**config.mk**
```make
export PLATFORM = asap7
export DESIGN_NAME = dmem_access_arbiter
export DESIGN_NICKNAME = d
export VERILOG_FILES = /design/src/rtl/dmem_access_arbiter.sv
export SDC_FILE = /design/constraint.sdc
export NUM_CORES = 1
export LEC_CHECK = 0
export BUFFER_PORTS_ARGS = -buffer_cell BUFx2_ASAP7_75t_R
export CAP_MARGIN = 20
export CORE_UTILIZATION = 45
export CORNER = BC
export DETAILED_ROUTE_END_ITERATION = 6
export PLACE_DENSITY = 0.79
export SYNTH_ARGS = -nofsm -noshare
export SYNTH_HDL_FRONTEND = slang
export SYNTH_SLANG_ARGS = --single-unit
export TNS_END_PERCENT = 10
```
**constraint.sdc**
```tcl
# times in ps, capacitances in fF
create_clock -name in_clk -period 170 [get_ports in_clk]
set_input_delay 34 -clock in_clk [delete_from_list [all_inputs] [get_ports in_clk]]
set_output_delay 34 -clock in_clk [all_outputs]
set_load 1 [all_outputs]
```
**src/rtl/dmem_access_arbiter.sv**
```systemverilog
// -----------------------------------------------------------------------------
// dmem_access_arbiter
//
// Shares the single-ported data memory between the CPU load/store stage
// (requester 0) and the DMA/debug port (requester 1). Each granted access
// holds the memory enable for MEM_LAT cycles. The arbiter then spends one
// DONE cycle that pulses the grantee's ack, presents the read data and
// drives the write-back select.
//
// Sequence per access (cycle 0 = request seen in IDLE):
//   cycle 0              IDLE   : arbitrate and latch we/addr/wdata
//   cycles 1..MEM_LAT    ACCESS : out_mem_en = 1
//   cycle MEM_LAT+1      DONE   : ack pulse, out_rdata valid, wb select
//   cycle MEM_LAT+2      IDLE   : next request may be sampled
//
// Ports
//   in_clk, in_rst_n          clock, asynchronous active-low reset
//   in_req0/1, in_we0/1       request and write flag, CPU / DMA
//   in_addr0/1, in_wdata0/1   byte address and write data, CPU / DMA
//   out_ack0/1                one-cycle completion pulse to the grantee
//   out_rdata                 read data; valid in the ack cycle of a read
//   out_mem_en, out_mem_we    memory enable and qualified write enable
//   out_mem_addr/wdata        latched address / write data of the access
//   in_mem_rdata              memory read data, valid at the end of the
//                             last enable cycle
//   out_wb_select             1 = memory data to write-back, 0 = ALU result
//   out_busy                  high whenever the FSM is not in IDLE
//
// Every output comes straight from a flop. The output process therefore
// computes next-cycle values from the next state, and those values are
// registered.
// -----------------------------------------------------------------------------
module dmem_access_arbiter #(
  parameter int unsigned MEM_LAT = 2
) (
  input  logic        in_clk,
  input  logic        in_rst_n,
  input  logic        in_req0,
  input  logic        in_req1,
  input  logic        in_we0,
  input  logic        in_we1,
  input  logic [31:0] in_addr0,
  input  logic [31:0] in_addr1,
  input  logic [31:0] in_wdata0,
  input  logic [31:0] in_wdata1,
  output logic        out_ack0,
  output logic        out_ack1,
  output logic [31:0] out_rdata,
  output logic        out_mem_en,
  output logic        out_mem_we,
  output logic [31:0] out_mem_addr,
  output logic [31:0] out_mem_wdata,
  input  logic [31:0] in_mem_rdata,
  output logic        out_wb_select,
  output logic        out_busy
);

  localparam int unsigned CNT_W = 4;

  if ((MEM_LAT < 1) || (MEM_LAT > 15)) begin : g_bad_lat
    $error("dmem_access_arbiter: MEM_LAT must lie in 1..15");
  end

  typedef enum logic [1:0] {
    IDLE   = 2'd0,
    ACCESS = 2'd1,
    DONE   = 2'd2
  } state_t;

  // Round-robin pick. A tie goes to the requester that did not win last
  // time. A lone requester always wins. 0 = CPU, 1 = DMA.
  function automatic logic pick_grant(input logic req0, input logic req1,
                                      input logic last);
    logic g;
    if (req0 && req1) begin
      g = ~last;
    end else begin
      g = req1;
    end
    return g;
  endfunction

  state_t             state_q;
  state_t             state_d;
  logic [CNT_W-1:0]   cnt_q;
  logic               gnt_q;
  logic               last_grant_q;
  logic               we_q;

  logic               any_req;
  logic               arb_gnt;
  logic               launch;
  logic               cnt_zero;
  logic               sel_we;
  logic [31:0]        sel_addr;
  logic [31:0]        sel_wdata;

  logic               ack0_d;
  logic               ack1_d;
  logic [31:0]        rdata_d;
  logic               mem_en_d;
  logic               mem_we_d;
  logic [31:0]        mem_addr_d;
  logic [31:0]        mem_wdata_d;
  logic               wb_select_d;
  logic               busy_d;

  assign any_req   = in_req0 | in_req1;
  assign arb_gnt   = pick_grant(in_req0, in_req1, last_grant_q);
  assign launch    = (state_q == IDLE) && any_req;
  assign cnt_zero  = (cnt_q == '0);
  assign sel_we    = arb_gnt ? in_we1    : in_we0;
  assign sel_addr  = arb_gnt ? in_addr1  : in_addr0;
  assign sel_wdata = arb_gnt ? in_wdata1 : in_wdata0;

  // State register
  always_ff @(posedge in_clk or negedge in_rst_n) begin
    if (!in_rst_n) begin
      state_q <= IDLE;
    end else begin
      state_q <= state_d;
    end
  end

  // Next-state logic
  always_comb begin
    state_d = state_q;
    unique case (state_q)
      IDLE:    if (any_req)  state_d = ACCESS;
      ACCESS:  if (cnt_zero) state_d = DONE;
      DONE:    state_d = IDLE;
      default: state_d = IDLE;
    endcase
  end

  // Grant, latency counter and latched direction of the access in flight
  always_ff @(posedge in_clk or negedge in_rst_n) begin
    if (!in_rst_n) begin
      cnt_q        <= '0;
      gnt_q        <= 1'b0;
      last_grant_q <= 1'b1;
      we_q         <= 1'b0;
    end else if (launch) begin
      cnt_q        <= CNT_W'(MEM_LAT - 1);
      gnt_q        <= arb_gnt;
      last_grant_q <= arb_gnt;
      we_q         <= sel_we;
    end else if ((state_q == ACCESS) && !cnt_zero) begin
      cnt_q        <= cnt_q - 1'b1;
    end
  end

  // Output logic: next-cycle values of the registered outputs
  always_comb begin
    ack0_d      = 1'b0;
    ack1_d      = 1'b0;
    wb_select_d = 1'b0;
    mem_en_d    = (state_d == ACCESS);
    mem_we_d    = 1'b0;
    busy_d      = (state_d != IDLE);
    rdata_d     = out_rdata;
    mem_addr_d  = out_mem_addr;
    mem_wdata_d = out_mem_wdata;

    if (launch) begin
      mem_addr_d  = sel_addr;
      mem_wdata_d = sel_wdata;
      mem_we_d    = sel_we;
    end else if (state_d == ACCESS) begin
      mem_we_d    = we_q;
    end

    // Memory data is only valid at the end of the last enable cycle.
    if ((state_q == ACCESS) && cnt_zero && !we_q) begin
      rdata_d = in_mem_rdata;
    end

    // DONE is only entered from ACCESS, so gnt_q/we_q describe this access.
    if (state_d == DONE) begin
      ack0_d      = ~gnt_q;
      ack1_d      = gnt_q;
      wb_select_d = ~gnt_q & ~we_q;
    end
  end

  // Output registers
  always_ff @(posedge in_clk or negedge in_rst_n) begin
    if (!in_rst_n) begin
      out_ack0      <= 1'b0;
      out_ack1      <= 1'b0;
      out_rdata     <= '0;
      out_mem_en    <= 1'b0;
      out_mem_we    <= 1'b0;
      out_mem_addr  <= '0;
      out_mem_wdata <= '0;
      out_wb_select <= 1'b0;
      out_busy      <= 1'b0;
    end else begin
      out_ack0      <= ack0_d;
      out_ack1      <= ack1_d;
      out_rdata     <= rdata_d;
      out_mem_en    <= mem_en_d;
      out_mem_we    <= mem_we_d;
      out_mem_addr  <= mem_addr_d;
      out_mem_wdata <= mem_wdata_d;
      out_wb_select <= wb_select_d;
      out_busy      <= busy_d;
    end
  end

endmodule
```
==> flow_summary.ini, run 1 <==
[route]
sum_of_routed_wire_length_over_all_layers_um = 2010
detailedRoute.firstIterationViolations = 146
ant_nets = 0
number_of_drc_violations_after_detailed_routing = 0
wl_m4_um = 321
via_per_inst = 6.13
drt_pass1_iterations = 4
detail_route.wl_per_cell_um = 1.89
routedLengthm2_um = 657
detailroute.wirelength.m3_um = 899
vias = 6512

[clock_tree]
clock_latency_ps = 49
clock_tree.buffer_depth = 2
clkTransAtPathRegs_ps = 23
clock-root-buffer = BUFx4
cts.htree.levels = 3
cts_tree = done
cts-buffers-inserted = 9
numClockSinks = 110

[synthesis]
synth_seq_cells = 110
syn_area_cell_um2 = 0.147
synth-seq-area-share_pct = 52.0
synth_area_um2 = 80.1
synthesis.yosys.warnings = 1
synth_cell_types = 25
syn-instance-count = 545

[floorplanning]
die_area_um2 = 235
top_level_ports = 268
core_area_um2 = 176
start_util_pct = 45.6
fp.dieH_um = 15.3
placementRows = 49
overall_die_width_um = 15.3

[global_route]
grt_first_pass_wirelength_um = 3100
largest_net_degree_at_the_start_of_global_routing = 34
grt_pass1_vias = 6366
grt_overflow = 0
globalRouteTotalUtil_pct = 10.4

[timing]
fin_crit_sh_pct = 102
finalSetupViolCount = 30
layout_min_cycle_time_ps = 173
finalHoldViolations = 0
setup_total_negative_slack_ps = -42.0
postLayoutSetupSlackWorst_ps = -3.29
worst_slew_pin_slew_ps = 74.3
clock-skew-final_ps = 2.79
worst_slew_margin_pct = 76.8
setup_repair_after_global_routing_missed_its_margin = true
fmaxAchievable_mhz = 5770
timing_max_transition_violations_final = 0

[final_layout]
mostFrequentLayoutCells = BUFx2 (300), DFFASRHQNx1 (110), TIEHIx1 (110), INVx1 (105)
drive_above_1_share_pct = 54.4
net_total_in_the_final_layout = 1125
summed_area_of_non_filler_cells_in_the_final_layout_um2 = 112
antenna_cells_inserted = 0
final_util_pct = 64.0
areaGrowthSynthToFinish_pct = 40.4
layout_commonest_cell = BUFx2
nFillCells = 918

[run]
drv_cap = 0

[status]
failed_checks = setup timing
status = finished, violations left

[setup_path]
path_depth_of_the_worst_reg2reg_path = 5
critical_path.reg2reg.endpoint = out_rdata[0]
worstPathArrival_ps = 211
criticalPathCategory = reg -> reg
flop2flop_setup_slack_ps = -3
worstSetupEndpointType = flop
critical_path_required_ps = 207
crit_fanout = 28
timing.critical_path.from_type = flop
reg2reg_from = cnt_q[1]

[pwr]
p_switching_mw = 1.83
power.density_mw_per_mm2 = 48700
combinationalPowerShare_pct = 53.3
intPower_mw = 3.65
seq_power_share_pct = 35.9
ir_drop_mv = 9.35
power.static_leakage_nw = 55.3
switching_share_pct = 33.4
clockPowerShare_pct = 10.8

[place]
detailedPlacementHpwl_um = 1480
portBuffers = 267
gpl.final_weighted_congestion = 0.586
placement.cell_area_um2 = 107

[min_path]
worst_hold_path_type = in -> async
-- power by group through the flow --
stage	registers [mW]	clock network [mW]	logic (mW)
floorplan	1.98	0	2.00
global placement	1.99	0	2.79
detailed placement	2.00	0	2.81
CTS	1.97	0.602	2.90
global route	1.99	0.626	3.06
finish	1.97	0.591	2.92
-- cells by family (layout without fill, tap and decap cells) --
family / count (synthesis) / count (layout) / synth area share [%]
flip-flops: 110 / 110 / 52.0
other: 1 / 110 / 0.0546
AND/OR/NAND/NOR: 116 / 116 / 12.9
XOR/XNOR: 1 / 1 / 0.200
buffers and inverters: 144 / 454 / 10.2
AO/OA/AOI/OAI: 173 / 173 / 24.6
-- synth_stat cells, drive strengths merged --
library cell | number | area share [%]
AND2 | 67 | 7.3
AND3 | 5 | 0.55
AND4 | 1 | 0.13
AO21 | 67 | 7.3
AO32 | 1 | 0.15
AOI211 | 2 | 0.44
BUF | 37 | 4.4
DFFASRHQN | 110 | 52
INV | 107 | 5.9
NAND2 | 35 | 3.8
NAND3 | 2 | 0.40
NOR2 | 2 | 0.22
OA21 | 35 | 4.5
OA211 | 1 | 0.15
OA22 | 64 | 12
OAI21 | 3 | 0.44
OR2 | 1 | 0.11
OR3 | 2 | 0.22
OR5 | 1 | 0.15
TIEHI | 1 | 0.055
XNOR2 | 1 | 0.20
-- cell type report --
class	count	area [um^2]	area share, %
Multi-Input combinational cell	290	30.6	27.2
Tie cell	110	4.81	4.28
Sequential cell	110	41.7	37.1
Clock inverter	3	0.262	0.233
Clock buffer	13	1.69	1.50
Tap cell	98	2.86	2.54
Inverter	107	4.72	4.20
Timing Repair Buffer	331	25.9	23.0
-- layer usage --
layer  track usage (%)  share of wire, %
M2                22.8                33
M3                19.6                45
M4                5.09                16
M5                3.99               6.4
M6                   0                 0
M7                   0                 0
-- worst max path at each step --
stage | startpoint | to | slack, ps | cells past startpoint
after floorplan | cnt_q[0] | out_rdata[0] | -1 | 7
final | cnt_q[1] | out_rdata[0] | -3 | 5
after global routing | cnt_q[1] | out_rdata[4] | -10 | 5
after CTS | cnt_q[1] | out_rdata[28] | -3 | 5
after detailed placement | cnt_q[1] | out_rdata[4] | 0.2 | 5
after global placement | in_req1 | out_mem_wdata[20] | 2 | 6
-- what timing repair did --
item,in CTS,in global routing
setup endpoints to repair,28,96
hold buffers,33,0
resized for setup,11,8
hold endpoints to repair,45,0
cloned,2,0
pin swaps,0,2
setup buffers,2,0
-- worst max-delay path: stages (launching register included) --
cell and delay (ps):
DFFASRHQNx1 49, NAND3x1 9, OR5x2 48, BUFx12f 23, NAND2x1 11, OA21x2 17
-- through the flow --
stage	instances	setup slack, ps	hold WS, ps	total power [mW]
after floorplan	654	-1.20	8.21	3.99
after global routing	1062	-10.1	2.28	5.68
after global placement	1009	1.94	43.7	4.79
after CTS	1062	-2.91	2.75	5.47
after detailed placement	1009	0.189	45.1	4.81
final	1062	-3.29	4.34	5.48
-- flip-flops by register name (all words and copies together), names as in the netlist, 2 cells and up --
register and cells:
out_rdata 32, out_mem_wdata 32, state_q 2, out_mem_addr 32
cnt_q 4
(Power assumes the default switching activity.)
==> run 2, diff against run 1 <==
--- a/config.mk
+++ b/config.mk
@@ -7,6 +7,8 @@
 export LEC_CHECK = 0
 export BUFFER_PORTS_ARGS = -buffer_cell BUFx2_ASAP7_75t_R
 export CAP_MARGIN = 20
+export CORE_ASPECT_RATIO = 0.8
+export CORE_MARGIN = 2
 export CORE_UTILIZATION = 45
 export CORNER = BC
 export DETAILED_ROUTE_END_ITERATION = 6
==> flow_summary.ini, run 2 (synthesis results as in run 1) <==
[status]
status = finished, violations left
failed_checks = setup timing

[timing]
setup_repair_after_global_routing_missed_its_margin = true
worst_slew_pin_slew_ps = 74.4
timing_max_transition_violations_final = 0
layout_min_cycle_time_ps = 175
finalSetupViolCount = 35
postLayoutSetupSlackWorst_ps = -5.13
fmaxAchievable_mhz = 5710
clock-skew-final_ps = 4.35
finalHoldViolations = 0
fin_crit_sh_pct = 103
worst_slew_margin_pct = 76.8

[clock_tree]
numClockSinks = 110
clock-root-buffer = BUFx4
cts.htree.levels = 3
clock_tree.buffer_depth = 2
clkTransAtPathRegs_ps = 26
cts_tree = done
clock_latency_ps = 51
cts-buffers-inserted = 9

[global_route]
largest_net_degree_at_the_start_of_global_routing = 39
grt_first_pass_wirelength_um = 3480
globalRouteTotalUtil_pct = 9.10
grt_use_m3_pct = 15.6
globalRoutem4Util_pct = 6.91
most_used_routing_layer = M2
groute.layer.m2.usage_pct = 18.3
grt_overflow = 0
grt_pass1_vias = 6226

[floorplanning]
start_util_pct = 46.5
placementRows = 43
die_area_um2 = 302
core_area_um2 = 172
fp.dieH_um = 15.9
overall_die_width_um = 18.9
top_level_ports = 268

[pwr]
power.static_leakage_nw = 54.9
post-layout-total-power_mw = 5.42
ir_drop_mv = 21.8
power.density_mw_per_mm2 = 48300

[route]
ant_nets = 0
drt_pass1_iterations = 4
detail_route.wl_per_cell_um = 2.19
wl_m4_um = 435
via_per_inst = 6.27
number_of_drc_violations_after_detailed_routing = 0
detailroute.wirelength.m3_um = 917
sum_of_routed_wire_length_over_all_layers_um = 2310
detailedRoute.firstIterationViolations = 173
vias = 6611
routedLengthm2_um = 742

[final_layout]
antenna_cells_inserted = 0
drive_above_1_share_pct = 54.3
mostFrequentLayoutCells = BUFx2 (301), DFFASRHQNx1 (110), TIEHIx1 (110), INVx1 (105)
areaGrowthSynthToFinish_pct = 40.1
final_cell_count_no_fill = 1055
top_regs = out_mem_addr: 32 flops, out_mem_wdata: 32 flops, out_rdata: 32 flops
nFillCells = 926
layout_commonest_cell = BUFx2
net_total_in_the_final_layout = 1130
summed_area_of_non_filler_cells_in_the_final_layout_um2 = 112

[run]
drv_cap = 0

[min_path]
min_delay_worst_endpoint = out_rdata[18]
min_delay_path_depth = 3
min_from = in_mem_rdata[18]
worst_hold_path_type = in -> reg

[setup_path]
critical-path-slowest-cell = OR5x2
crit_family = simple AND/OR/NAND/NOR gates
cp_cell_sequence = INVx1 -> OR5x2 -> BUFx12f -> NAND2x1 -> OA21x2
timing.critical_path.from_type = flop
flop2flop_setup_slack_ps = -5
worstPathArrival_ps = 213
path_depth_of_the_worst_reg2reg_path = 5
criticalPathCategory = reg -> reg
critical_path_required_ps = 208
cpPeakStageDelay_ps = 51
reg2reg_from = state_q[1]
cp.buffers_inverters = 2
worstSetupEndpointType = flop
crit_fanout = 24
critical_path.reg2reg.endpoint = out_rdata[3]

[place]
dpl_worst_slack_ps = -3.10
portBuffers = 267
gpl.final_weighted_congestion = 0.570
placement.cell_area_um2 = 107
dp_cells = 1002
detailedPlacementHpwl_um = 1820
==> run 2: cell types whose count changed in the layout (fill, tap and decap cells not counted), sizes merged <==
cell / previous run / this run
BUF: 344 / 346
CKINVDC: 0 / 2
INV: 110 / 111
==> run 2: cell type report <==
class                   instances  area [um^2]  area share, %
tie cells                     110         4.81           4.29
multi-input cells             290         30.3           27.0
well taps                      86         2.51           2.23
clock buffers                  10         1.15           1.03
inverters                     107         4.72           4.21
flip-flops and latches        110         41.7           37.1
clock inverters                 6         1.05          0.935
repair buffers                336         26.0           23.2
==> run 2: worst max-delay path by stage <==
stage               slack, ps  cells after the start        from      endpoint
finish                     -5                      5  state_q[1]  out_rdata[3]
global route              -10                      3  state_q[0]    out_mem_en
CTS                        -5                      5    cnt_q[1]  out_rdata[2]
detailed placement         -3                      6     in_req1      cnt_q[1]
global placement         -0.5                      6     in_req1      cnt_q[1]
floorplan                  -1                      7    cnt_q[0]  out_rdata[0]
==> run 2: per-layer routing <==
| metal | vias to the layer above | share of wire (%) |
|---|---|---|
| M1 | 2477 | - |
| M2 | 3386 | 32 |
| M3 | 578 | 40 |
| M4 | 168 | 19 |
| M5 | 2 | 9.3 |
| M6 | 0 | 0 |
| M7 | - | 0 |
==> run 2: where the power goes <==
| group | switching [mW] | internal (mW) |
|---|---|---|
| clock network | 0.355 | 0.199 |
| logic | 1.28 | 1.62 |
| registers | 0.231 | 1.74 |
==> run 2: tightest hold or removal path: stages <==
cell and delay (ps):
BUFx2 11, BUFx2 12, OA21x2 16
==> run 2: stage by stage <==
| step | utilization, % | TNS, ps | hold WS, ps |
|---|---|---|---|
| after global placement | 62.0 | -0.488 | 44.2 |
| after CTS | 65.0 | -79.1 | 4.27 |
| after detailed placement | 62.0 | -63.7 | 44.0 |
| final | 65.1 | -84.6 | 5.52 |
| after global routing | 65.1 | -207 | 2.57 |
| after floorplan | - | -30.5 | 8.21 |
==> run 2: repair_timing <==
item / in CTS / in global routing
cloned: 1 / 0
setup buffers: 0 / 1
pin swaps: 1 / 2
setup endpoints to repair: 23 / 51
hold buffers: 35 / 0
endpoints found under the hold margin: 43 / 0
resized for setup: 5 / 4
==> run 3, diff against run 2 <==
--- a/config.mk
+++ b/config.mk
@@ -8,7 +8,7 @@
 export BUFFER_PORTS_ARGS = -buffer_cell BUFx2_ASAP7_75t_R
 export CAP_MARGIN = 20
 export CORE_ASPECT_RATIO = 0.8
-export CORE_MARGIN = 2
+export CORE_MARGIN = 1
 export CORE_UTILIZATION = 45
 export CORNER = BC
 export DETAILED_ROUTE_END_ITERATION = 6
==> constraint.sdc (replaced) <==
# times in ps, capacitances in fF
create_clock -name in_clk -period 170 [get_ports in_clk]
set_input_delay 42.5 -clock in_clk [delete_from_list [all_inputs] [get_ports in_clk]]
set_output_delay 42.5 -clock in_clk [all_outputs]
set_load 1 [all_outputs]
==> flow_summary.ini, run 3 (synthesis results as in run 1) <==
[status]
status = finished, violations left
failed_checks = setup timing

[timing]
clock-skew-final_ps = 3.45
worst_slew_pin_slew_ps = 69.2
postLayoutSetupSlackWorst_ps = -8.73
fin_crit_sh_pct = 105
fmaxAchievable_mhz = 5590
worst_slew_margin_pct = 78.4
timing_max_transition_violations_final = 0
setup_repair_after_global_routing_missed_its_margin = true
layout_min_cycle_time_ps = 179
timing.hold.ws_ps = 3.72
finalSetupViolCount = 61
finalHoldViolations = 0

[final_layout]
net_total_in_the_final_layout = 1102
drive_above_1_share_pct = 53.2
antenna_cells_inserted = 0
areaGrowthSynthToFinish_pct = 38.9
nFillCells = 945
top_regs = out_mem_addr: 32 flops, out_mem_wdata: 32 flops, out_rdata: 32 flops
layout_commonest_cell = BUFx2
mostFrequentLayoutCells = BUFx2 (253), DFFASRHQNx1 (110), TIEHIx1 (110), INVx1 (105)

[clock_tree]
clock-root-buffer = BUFx4
cts_tree = done
clkTransAtPathRegs_ps = 24
cts.htree.levels = 3
clock_tree.buffer_depth = 2
clock_latency_ps = 50
cts-buffers-inserted = 9
numClockSinks = 110

[route]
detail_route.wl_per_cell_um = 1.96
vias = 6540
drt_pass1_iterations = 4
ant_nets = 0
via_per_inst = 6.37
detailedRoute.firstIterationViolations = 104
number_of_drc_violations_after_detailed_routing = 0
sum_of_routed_wire_length_over_all_layers_um = 2010

[floorplanning]
die_area_um2 = 236
start_util_pct = 46.5
overall_die_width_um = 16.9
core_area_um2 = 172
top_level_ports = 268
placementRows = 43
fp.dieH_um = 13.9

[pwr]
ir_drop_mv = 20.6
post-layout-total-power_mw = 5.53
power.static_leakage_nw = 55.3
power.density_mw_per_mm2 = 49700

[global_route]
globalRouteTotalUtil_pct = 10.1
grt_pass1_vias = 6175
grt_overflow = 0
grt_first_pass_wirelength_um = 3080
largest_net_degree_at_the_start_of_global_routing = 36

[setup_path]
worstSetupStartpoint = cnt_q[1]
flop2flop_setup_slack_ps = -9
worstPathArrival_ps = 217
timing.critical_path.from_type = flop
criticalPathCategory = reg -> reg
path_depth_of_the_worst_reg2reg_path = 5
crit_fanout = 17
reg2reg_from = cnt_q[1]
worstSetupEndpointType = flop
critical_path.reg2reg.endpoint = out_rdata[19]
critical_path_required_ps = 208

[place]
detailedPlacementHpwl_um = 1520
portBuffers = 267
gpl.final_weighted_congestion = 0.560
dpl_worst_slack_ps = -9.15

[min_path]
worst_hold_path_type = in -> reg
min_delay_worst_endpoint = out_rdata[12]
min_delay_path_depth = 2
min_from = in_mem_rdata[12]

[run]
drv_cap = 0
==> run 3: final cells by class <==
cell class	instances	area (um^2)	area share [%]
flip-flops and latches	110	41.7	37.5
well taps	86	2.51	2.25
tie cells	110	4.81	4.32
repair buffers	308	24.7	22.2
clock inverters	4	0.612	0.550
multi-input cells	290	30.7	27.6
clock buffers	12	1.56	1.40
inverters	107	4.72	4.24
==> run 3: worst max-delay path by stage <==
stage,end,cells after the start,slack (ps)
2_1_floorplan,out_rdata[0],7,-1
3_3_place_gp,out_mem_addr[7],6,-8
3_5_place_dp,out_mem_addr[7],6,-9
4_1_cts,out_mem_en,3,-6
5_1_grt,out_rdata[29],5,-15
6_report,out_rdata[19],5,-9
==> run 3: timing repair <==
action | in CTS | in global routing
setup endpoints to repair | 33 | 118
hold buffers | 1 | 0
cloned | 0 | 2
pin swaps | 0 | 6
resized for setup | 9 | 27
endpoints found under the hold margin | 12 | 0
setup buffers | 2 | 3
==> run 3: per-layer routing <==
layer	vias to the layer above	wire length, um	track usage (%)
M7	-	0	0
M6	0	0	0
M5	2	118	3.53
M4	150	368	6.43
M3	596	834	17.4
M2	3372	690	23.1
M1	2420	-	-
==> run 3: through the flow <==
step                      area [um^2]  utilization [%]  cells  TNS, ps
after floorplan                  84.9                -    654    -30.5
after global placement            107             62.1   1003     -266
after detailed placement          107             62.1   1003     -317
after CTS                         110             63.7   1022     -166
after global routing              111             64.6   1027     -546
final                             111             64.6   1027     -284
==> run 3: report_power, final <==
group          leakage (nW)  internal, mW  switching (mW)
clock network          1.62         0.253           0.336
logic                  40.5          1.70            1.29
registers              13.2          1.74           0.224
==> run 3: worst max-delay path, cell delays in order, from the launching register on <==
cell and delay, ps:
DFFASRHQNx1 49, NAND3x1 9, OR5x2 51, BUFx12f 22, NAND2x1 11, OA21x2 17
